File: config.mk
export PLATFORM = ihp-sg13g2
export DESIGN_NAME = cursor_overlay_flat
export DESIGN_NICKNAME = d
export VERILOG_FILES = /design/src/rtl/cursor_overlay_if.sv /design/src/rtl/cursor_overlay.sv /design/src/flat_wrapper.sv
export SDC_FILE = /design/constraint.sdc
export NUM_CORES = 1
export LEC_CHECK = 0
export ABC_AREA = 1
export BUFFER_PORTS_ARGS = -buffer_cell sg13g2_buf_2
export CORE_MARGIN = 35
export CORE_UTILIZATION = 40
export CTS_CLUSTER_SIZE = 6
export DETAILED_ROUTE_END_ITERATION = 6
export GPL_ROUTABILITY_DRIVEN = 0
export HOLD_SLACK_MARGIN = 0.1
export PLACE_DENSITY = 0.64
export SLEW_MARGIN = 15
export SYNTH_ARGS = -nofsm -noshare
export SYNTH_HDL_FRONTEND = slang
export SYNTH_SLANG_ARGS = --single-unit
File: constraint.sdc
create_clock -name MemClk -period 6.3 [get_ports MemClk]
set_input_delay 1.26 -clock MemClk [delete_from_list [all_inputs] [get_ports MemClk]]
set_output_delay 1.26 -clock MemClk [all_outputs]
set_load 0.01 [all_outputs]
File: src/rtl/cursor_overlay_if.sv
// cursor_overlay_if: pixel stream in from the tile generator and out toward the palette stage
interface cursor_overlay_if;
    logic [7:0] IN_data;
    logic       IN_wrreq;
    logic       IN_wrfull;
    logic [7:0] OUT_data;
    logic       OUT_wrreq;
    logic       OUT_wrfull;
    modport slave (input IN_data, IN_wrreq, OUT_wrfull, output IN_wrfull, OUT_data, OUT_wrreq);
    modport master (output IN_data, IN_wrreq, OUT_wrfull, input IN_wrfull, OUT_data, OUT_wrreq);
endinterface

File: src/rtl/cursor_overlay.sv
// cursor_overlay: 16x16 2-bit hardware cursor merged into the pixel stream via an output + skid register.
// Define CURSOR_INVERT_EN to make cursor code 3 invert the underlying pixel instead of using CUR_COLOR1.
module cursor_overlay #(
    parameter int H_ACTIVE = 640,
    parameter int V_ACTIVE = 480
) (
    input  logic                   MemClk,
    input  logic                   Reset,
    input  logic                   ScreenStop,
    cursor_overlay_if.slave        bus,
    input  logic                   CUR_enable,
    input  logic [10:0]            CUR_X,
    input  logic [10:0]            CUR_Y,
    input  logic [7:0]             CUR_COLOR1,
    input  logic [7:0]             CUR_COLOR2,
    input  logic [3:0]             CUR_wraddress,
    input  logic [31:0]            CUR_data,
    input  logic                   CUR_wren,
    output logic                   OVF
);
    logic [10:0] x_q, x_d, y_q, y_d;
    logic [7:0]  out_q, out_d, skid_q, skid_d;
    logic        out_v_q, out_v_d, skid_v_q, skid_v_d, ovf_q, ovf_d;
    logic [31:0] bitmap_q [16];
    logic [31:0] bitmap_d [16];
    logic [11:0] dx, dy;
    logic [31:0] row;
    logic [1:0]  code;
    logic [7:0]  inv, pix;
    logic        hit, acc, drain, x_end;

    assign bus.OUT_wrreq = out_v_q & ~bus.OUT_wrfull & ~ScreenStop & ~Reset;
    assign bus.IN_wrfull = skid_v_q & ~ScreenStop;
    assign bus.OUT_data  = out_q;
    assign OVF           = ovf_q;

    // 12-bit offsets: a cursor near 2047 can never alias back onto the screen
    always_comb begin
        dx   = {1'b0, x_q} - {1'b0, CUR_X};
        dy   = {1'b0, y_q} - {1'b0, CUR_Y};
        hit  = CUR_enable && x_q >= CUR_X && dx < 12'd16 && y_q >= CUR_Y && dy < 12'd16;
        row  = bitmap_q[dy[3:0]];
        code = row[{dx[3:0], 1'b0} +: 2];
`ifdef CURSOR_INVERT_EN
        inv  = ~bus.IN_data;
`else
        inv  = CUR_COLOR1;
`endif
        pix  = (!hit || code == 2'd0) ? bus.IN_data :
               code == 2'd1 ? CUR_COLOR1 :
               code == 2'd2 ? CUR_COLOR2 : inv;
    end

    always_comb begin
        bitmap_d = bitmap_q;
        if (CUR_wren) bitmap_d[CUR_wraddress] = CUR_data;
        acc      = bus.IN_wrreq & ~skid_v_q & ~ScreenStop;
        drain    = bus.OUT_wrreq;
        x_end    = x_q == 11'(H_ACTIVE - 1);
        x_d      = ScreenStop ? 11'd0 : !acc ? x_q : x_end ? 11'd0 : x_q + 11'd1;
        y_d      = ScreenStop ? 11'd0 : !(acc && x_end) ? y_q :
                   y_q == 11'(V_ACTIVE - 1) ? 11'd0 : y_q + 11'd1;
        ovf_d    = ovf_q | (bus.IN_wrreq & skid_v_q & ~ScreenStop);
        // an empty or draining output register takes the skid first, which keeps order
        out_v_d  = (!out_v_q || drain) ? (skid_v_q | acc) : 1'b1;
        out_d    = (!out_v_q || drain) ? (skid_v_q ? skid_q : acc ? pix : out_q) : out_q;
        skid_v_d = (!out_v_q || drain) ? 1'b0 : (skid_v_q | acc);
        skid_d   = (out_v_q && !drain && acc) ? pix : skid_q;
        if (ScreenStop) begin
            out_v_d  = 1'b0;
            skid_v_d = 1'b0;
        end
    end

    always_ff @(posedge MemClk) begin
        bitmap_q <= bitmap_d;
        skid_q   <= skid_d;
        if (Reset) begin
            x_q      <= '0;
            y_q      <= '0;
            out_q    <= '0;
            out_v_q  <= 1'b0;
            skid_v_q <= 1'b0;
            ovf_q    <= 1'b0;
        end else begin
            x_q      <= x_d;
            y_q      <= y_d;
            out_q    <= out_d;
            out_v_q  <= out_v_d;
            skid_v_q <= skid_v_d;
            ovf_q    <= ovf_d;
        end
    end
endmodule

File: src/flat_wrapper.sv
// flat-port wrapper written by rule: the top's interface ports become plain ports
module cursor_overlay_flat 
#(
    parameter int H_ACTIVE = 640,
    parameter int V_ACTIVE = 480
)
  (MemClk, Reset, ScreenStop, CUR_enable, CUR_X, CUR_Y, CUR_COLOR1, CUR_COLOR2, CUR_wraddress, CUR_data, CUR_wren, OVF, bus_IN_data, bus_IN_wrreq, bus_OUT_wrfull, bus_IN_wrfull, bus_OUT_data, bus_OUT_wrreq);
  cursor_overlay_if bus_i ();
  input  logic MemClk;
  input  logic Reset;
  input  logic ScreenStop;
  input  logic CUR_enable;
  input  logic [10:0] CUR_X;
  input  logic [10:0] CUR_Y;
  input  logic [7:0] CUR_COLOR1;
  input  logic [7:0] CUR_COLOR2;
  input  logic [3:0] CUR_wraddress;
  input  logic [31:0] CUR_data;
  input  logic CUR_wren;
  output logic OVF;
  input wire logic [$bits(bus_i.IN_data)-1:0] bus_IN_data;
  input wire logic [$bits(bus_i.IN_wrreq)-1:0] bus_IN_wrreq;
  input wire logic [$bits(bus_i.OUT_wrfull)-1:0] bus_OUT_wrfull;
  output wire logic [$bits(bus_i.IN_wrfull)-1:0] bus_IN_wrfull;
  output wire logic [$bits(bus_i.OUT_data)-1:0] bus_OUT_data;
  output wire logic [$bits(bus_i.OUT_wrreq)-1:0] bus_OUT_wrreq;
  assign bus_i.IN_data = bus_IN_data;
  assign bus_i.IN_wrreq = bus_IN_wrreq;
  assign bus_i.OUT_wrfull = bus_OUT_wrfull;
  assign bus_IN_wrfull = bus_i.IN_wrfull;
  assign bus_OUT_data = bus_i.OUT_data;
  assign bus_OUT_wrreq = bus_i.OUT_wrreq;
  cursor_overlay #(.H_ACTIVE(H_ACTIVE), .V_ACTIVE(V_ACTIVE)) u_core (.MemClk(MemClk), .Reset(Reset), .ScreenStop(ScreenStop), .bus(bus_i), .CUR_enable(CUR_enable), .CUR_X(CUR_X), .CUR_Y(CUR_Y), .CUR_COLOR1(CUR_COLOR1), .CUR_COLOR2(CUR_COLOR2), .CUR_wraddress(CUR_wraddress), .CUR_data(CUR_data), .CUR_wren(CUR_wren), .OVF(OVF));
endmodule
==> summary.txt, run 1 <==
Synthesis
  • Average size of a mapped cell: 14.8 µm²
  • Share of Yosys cell area claimed by the top area cell type: 0.493
  • Synthesis-stage register bit count: 553
  • Synth unique cells: 34
  • Cells after Synth: 3,710
  • Synth top area cells: dfrbpq_1, nand2_1, o21ai_1
  • Synth area leader: dfrbpq_1
  • Sequential element share of the synthesized area: 0.493
  • Synthesized area: 54,900 µm²
  • Yosys warns: 1

Clocking
  • TritonCTS Buffers: 110
  • H-tree levels: 4
  • Clock Sink Count: 553
  • PostCTS Resize Cnt: 0
  • Clock Path Buffers: 3
  • CTS tree: built
  • Worst-Skew Late Latency: 360 ps
  • Post-cts hold buffer count: 0
  • Clock transition at the registers of the reported paths: 20 ps
  • CTS Root Cell: buf_16
  • # Post-CTS Setup Buffers: 0

Layout
  • Final core occ: 0.462
  • Post-route cell area: 62,800 µm²
  • Commonest non-fill, non-tap cell in the layout: nand2_1
  • Commonest cells after routing, fill and taps aside: nand2_1, o21ai_1, dfrbpq_1, tiehi, buf_1
  • Fin nets: 4,610
  • ANT cells: 0
  • Share of cells above drive strength 1: 0.0776
  • Area delta synth->final: 14.2%

Floorplan
  • Die Width: 441 µm
  • Num ports: 100
  • Core region area: 136,000 µm²
  • Starting Density: 0.404
  • Die area: 194,000 µm²
  • # rows: 97
  • Chip height: 441 µm
  • Tap cells: 0

STA
  • Setup TNS: 0 ps
  • Slew margin rel.: 0.695
  • Worst-Margin Slew: 765 ps
  • Fin. Hold Viols: 0
  • Max-fanout violation count: 1
  • Max Clk Rate: 241 MHz
  • RSZ-0062 raised after global routing: false
  • Min Tclk post-route: 4150 ps
  • Worst hold slack: 280 ps
  • Setup violators final: 0
  • Layout Skew: 24.7 ps
  • Fin crit share: 0.658
  • Slew Limit Fails: 0

Drt
  • WL/cell: 24.2 µm
  • Vias/cell: 5.48
  • Total Wirelength: 110 mm
  • Initial DRC Count: 1,006
  • # DRC: 0
  • Routed Antenna Nets: 0
  • 1st-pass router iterations: 5
  • Total vias in the final route: 24,800

Setup path
  • R2R setup slack: 2790 ps
  • CP arrival: 4360 ps
  • Worst path required time: 6510 ps
  • Startpoint types: input pin
  • Critical path's slowest cell: xnor2_1
  • Crit Path Class: in -> reg
  • Max stage delay on crit path: 460 ps
  • CP Max Fanout: 8
  • Reg2reg end: u_core.bus.OUT_data[2]
  • R2R depth: 25
  • Critical path endpoint category: register
  • Worst path most repeated cell: buf_1
  • RR Startpoint: u_core.y_q[0]

GRT
  • Largest net degree at the start of global routing: 17
  • Global Route Usage Sum: 0.0715
  • Gr ovfl total: 0
  • Initial antenna violation count: 0
  • Number of global-route vias before repair: 24,700
  • First-pass GRT wire length: 166 mm

Worst hold path
  • Hold Crit Endpoint: u_core.OVF
  • HP Start: u_core.OVF
  • Hold crit path type: reg -> reg
  • Min-Delay Path Depth: 2

Pwr
  • Total power draw: 10.8 mW
  • Sw frac: 0.194
  • Switch Pwr: 2.09 mW
  • Clk pwr share: 0.353
  • Combinational share of power: 0.104
  • Worst vdd ir: 7.85 mV
  • Sequential share of power: 0.543
  • Static leakage: 4870 nW
  • Power Dens Cells: 171 nW/µm²
  • Cell internal pwr: 8.67 mW

Run status
  • Failing checks: max-fanout violations
  • Status: complete, but fails checks

Placed design
  • Post-DP HPWL: 84.4 mm
  • DP Area: 57,600 µm²
  • Port Buffers: 99

Job
  • Max-cap viol count: 0
==> synth_stat cells (all sizes together) <==
cell	count
nand2	1342
o21ai	684
dfrbpq	553
buf	319
inv	255
nand3	193
a21oi	121
nor2	100
nor2b	35
nand2b	29
xnor2	25
nor3	22
and3	9
xor2	6
nand4	5
nor4	4
and2	3
a22oi	2
a221oi	1
nand3b	1
tiehi	1
==> routing by layer <==
metal   part of all wire  routed length [µm]  track usage  vias up
Metal1                 -                   -            -    13400
Metal2              0.50               54600        0.160    11100
Metal4             0.019                2110     0.000423        2
Metal5           0.00010                  11            0        -
Metal3              0.48               52900        0.128      333
==> cells by family after synthesis <==
| family | after synthesis | synth area share |
|---|---|---|
| compound gates | 808 | 0.136 |
| xor+xnor | 31 | 0.00819 |
| buf+inv | 574 | 0.115 |
| flops | 553 | 0.493 |
| other cells | 1 | 0.000132 |
| simple gates | 1743 | 0.248 |
==> critical path, delay by kind of cell <==
family	cells	cell delay, ps
simple gates	14	1080
compound gates	4	280
xor+xnor	1	460
buf+inv	7	1250
==> power by group through the flow <==
stage / clock, mW / combinational [mW] / sequential [mW]
4_1_cts: 3.82 / 1.12 / 5.85
3_3_place_gp: 0 / 1.08 / 5.87
2_1_floorplan: 0 / 0.958 / 5.81
5_1_grt: 3.95 / 1.29 / 5.89
6_report: 3.79 / 1.12 / 5.85
3_5_place_dp: 0 / 1.11 / 5.88
==> stage by stage <==
step | cells | worst slack (ps)
after floorplan | 4262 | 3200
after global placement | 4409 | 1870
after detailed placement | 4409 | 1850
after CTS | 4524 | 2250
after global routing | 4524 | 1950
final | 4524 | 2150
==> layout make-up <==
| cell class | count | area (µm²) |
|---|---|---|
| Fill cell | 8284 | 73100 |
| Sequential cell | 553 | 27100 |
| Timing Repair Buffer | 466 | 3560 |
| Clock inverter | 2 | 16.3 |
| Multi-Input combinational cell | 2582 | 21500 |
| Clock buffer | 113 | 5130 |
| Inverter | 255 | 1420 |
| Tie cell | 553 | 4010 |
==> worst max-delay path by stage <==
stage,cells after the start,to,slack [ps],startpoint
floorplan,4,bus_OUT_wrreq,3200,Reset
global placement,27,u_core.bus.OUT_data[0],1870,CUR_Y[0]
detailed placement,24,u_core.bus.OUT_data[3],1850,CUR_Y[0]
CTS,24,u_core.bus.OUT_data[3],2250,CUR_Y[0]
global route,26,u_core.bus.OUT_data[6],1950,CUR_Y[0]
finish,26,u_core.bus.OUT_data[2],2150,CUR_Y[0]
==> registers in the layout, indices dropped and copies added, names as in the netlist <==
signal,count
u_core.skid_v_q,1
u_core.bitmap_q,512
u_core.x_q,11
u_core.OVF,1
u_core.skid_q,8
u_core.y_q,11
u_core.out_v_q,1
u_core.bus.OUT_data,8
Note: power is estimated with default switching activity, not from simulation.
==> run 2: changes to the inputs <==
==> constraint.sdc (replaced) <==
create_clock -name MemClk -period 3.86 [get_ports MemClk]
set_input_delay 0.772 -clock MemClk [delete_from_list [all_inputs] [get_ports MemClk]]
set_output_delay 0.772 -clock MemClk [all_outputs]
set_load 0.01 [all_outputs]
==> run 2 against run 1 <==
Cell area is 0.91% higher. Combinational power is 69% higher. Cell count is 1.0% higher. Largest cell class unchanged. Clock power is 63% higher. The flow still finishes with violations (max-fanout violations). Sequential cell count stayed put.
==> summary.txt, run 2 (synthesis gave the netlist of run 1 again) <==
Run status
  • Status: complete, but fails checks
  • Failing checks: max-fanout violations

Clocking
  • Clock Sink Count: 553 (unchanged)
  • # Post-CTS Setup Buffers: 0 (unchanged)
  • CTS tree: built
  • H-tree levels: 4 (unchanged)
  • Post-cts hold buffer count: 0 (unchanged)
  • TritonCTS Buffers: 110 (unchanged)
  • Clock Path Buffers: 3 (unchanged)
  • CTS Root Cell: buf_16
  • PostCTS Resize Cnt: 0 (unchanged)
  • Worst-Skew Late Latency: 350 ps (about the same)
  • Clock transition at the registers of the reported paths: 20 ps (about the same)

STA
  • Fin. Hold Viols: 0 (unchanged)
  • Min Tclk post-route: 3330 ps
  • Layout Skew: 13.7 ps (-11.0 ps)
  • Slew Limit Fails: 0 (unchanged)
  • Fin crit share: 0.863
  • RSZ-0062 raised after global routing: false
  • Max-fanout violation count: 1 (unchanged)
  • Setup violators final: 0 (unchanged)
  • Setup TNS: 0 ps (unchanged)
  • Slew margin rel.: 0.652 (-0.0425)
  • Max Clk Rate: 300 MHz
  • Worst-Margin Slew: 872 ps (+107 ps)
  • Final WS setup: 529 ps (-1630 ps)

Setup path
  • CP arrival: 3540 ps (-820 ps)
  • CP Max Fanout: 8 (unchanged)
  • Critical path endpoint category: register
  • Cell Chain, Critical Path: buf_2, inv_1, nand2_1, inv_1, a21oi_2, xnor2_1, buf_16, buf_2, nand2_1, nand2_1, a21oi_1, nand2b_1, nand3_1, nand3_1, nand2_1, nor2_2, nor2_2, nand2_2, nand3_1, nor2b_2, nand2_2, nand3_1, nand2_2, a21oi_2
  • RR Startpoint: u_core.y_q[0]
  • CP Launch Point: CUR_Y[1]
  • Worst path required time: 4070 ps (-2440 ps)
  • Crit Path Class: in -> reg
  • Startpoint types: input pin
  • Critical path's slowest cell: xnor2_1
  • Max stage delay on crit path: 690 ps (+230 ps)

Pwr
  • Sequential share of power: 0.542 (about the same)
  • Cell internal pwr: 14.2 mW (+64%)
  • Power Dens Cells: 278 nW/µm² (+62%)
  • Static leakage: 4840 nW (-0.68%)
  • Combinational share of power: 0.107 (+0.003)
  • Sw frac: 0.195 (+0.000772)
  • Switch Pwr: 3.43 mW (+64%)
  • Clk pwr share: 0.351 (-0.002)
  • Worst vdd ir: 18.3 mV (+130%)

Placed design
  • DP Cell Count: 4,455 (+1.0%)
  • Post-DP HPWL: 85.9 mm (+1.8%)
  • DP Area: 58,200 µm² (+0.99%)
  • Port Buffers: 99 (unchanged)
  • Pre-CTS WS: 231 ps (-1610 ps)

Layout
  • ANT cells: 0 (unchanged)
  • Register area: 27,100 µm² (unchanged)
  • Share of cells above drive strength 1: 0.0864 (+0.00885)
  • Commonest cells after routing, fill and taps aside: nand2_1, o21ai_1, dfrbpq_1, tiehi, buf_1
  • Final core occ: 0.466 (+0.00419)
  • Post-route cell area: 63,300 µm² (+0.91%)
  • Area delta synth->final: 15.3%
  • Commonest non-fill, non-tap cell in the layout: nand2_1
  • Final cell count without fillers: 4,570 (+1.0%)
  • Layout fillers: 8,267 (-0.21%)
  • Fin nets: 4,656 (+1.0%)
  • Largest regs: u_core.bitmap_q x512, u_core.x_q x11, u_core.y_q x11
  • Largest reg by FF count: u_core.bitmap_q
  • Max reg flops: 512 (unchanged)
  • Area occupied by multi-input gates: 21,500 µm² (unchanged)

Drt
  • DR WL Metal4: 2.42 mm (+14%)
  • Wire length on Metal3: 52.8 mm (-0.13%)
  • Total vias in the final route: 25,000 (+0.95%)
  • Routed length on Metal2: 55.8 mm (+2.3%)
  • # DRC: 0 (unchanged)
  • WL/cell: 24.3 µm (+0.33%)
  • 1st-pass router iterations: 5 (unchanged)
  • Initial DRC Count: 1,119 (+11%)
  • Total Wirelength: 111 mm (+1.4%)
  • Routed Antenna Nets: 0 (unchanged)
  • Vias/cell: 5.48 (about the same)

GRT
  • Gr ovfl total: 0 (unchanged)
  • Global Route Usage Sum: 0.0730 (+0.00153)
  • Number of global-route vias before repair: 25,300 (+2.6%)
  • Initial antenna violation count: 0 (unchanged)
  • First-pass GRT wire length: 170 mm (+2.3%)
  • Largest net degree at the start of global routing: 17 (unchanged)

Floorplan
  • Die Width: 441 µm (unchanged)
  • Num ports: 100 (unchanged)
  • Die area: 194,000 µm² (unchanged)
  • Core region area: 136,000 µm² (unchanged)
  • # rows: 97 (unchanged)
  • Tap cells: 0 (unchanged)
  • Starting Density: 0.404 (unchanged)
  • Chip height: 441 µm (unchanged)

Worst hold path
  • HP Start: u_core.OVF
  • Hold crit path type: reg -> reg

Job
  • Max-cap viol count: 0 (unchanged)
[run 2: changes by cell type in the layout (fill, tap and decap cells not counted)]
cell | previous run | this run
buf_2 | 100 | 131
buf_4 | 0 | 6
buf_8 | 0 | 6
buf_1 | 366 | 368
buf_16 | 113 | 114
[run 2: power groups by stage]
stage | Sequential [mW] | Combinational [mW] | Clock (mW)
detailed placement | 9.59 | 1.87 | 0
CTS | 9.55 | 1.89 | 6.23
global route | 9.62 | 2.16 | 6.45
global placement | 9.57 | 1.83 | 0
finish | 9.54 | 1.89 | 6.18
floorplan | 9.49 | 1.56 | 0
[run 2: cell type report]
type / instances / area share
clock inverter: 2 / 0.000258
sequential: 553 / 0.428
inverter: 255 / 0.0224
multi-input combinational: 2582 / 0.340
clock buffer: 113 / 0.0809
tie: 553 / 0.0634
timing repair buffer: 512 / 0.0653
[run 2: routing by layer]
| layer | GRT usage | share of wire | vias to the layer above |
|---|---|---|---|
| Metal1 | - | - | 13400 |
| Metal2 | 0.166 | 0.50 | 11300 |
| Metal3 | 0.128 | 0.48 | 334 |
| Metal4 | 0.00102 | 0.022 | 6 |
| Metal5 | 0 | 0.00019 | - |
[run 2: path summary, 6_finish.rpt]
| path | slack (ps) | cells past startpoint | end |
|---|---|---|---|
| worst max-delay path | 530 | 24 | u_core.bus.OUT_data[1] |
| worst min-delay path | 280 | 2 | u_core.OVF |
| worst max register to register | 780 | 22 | u_core.bus.OUT_data[1] |
| worst min register to register | 280 | 2 | u_core.OVF |
[run 2: critical path: cells and delay by family]
| kind | cells | cell delay (ps) |
|---|---|---|
| AOI/OAI and AO/OA | 3 | 240 |
| and+or+nand+nor | 15 | 1290 |
| buffers and inverters | 5 | 550 |
| xor gates and xnor gates | 1 | 690 |
[run 2: through the flow]
stage	total power, mW	hold WS, ps
2_1_floorplan	11.0	266
3_3_place_gp	11.4	276
3_5_place_dp	11.5	279
4_1_cts	17.7	286
5_1_grt	18.2	293
6_report	17.6	282
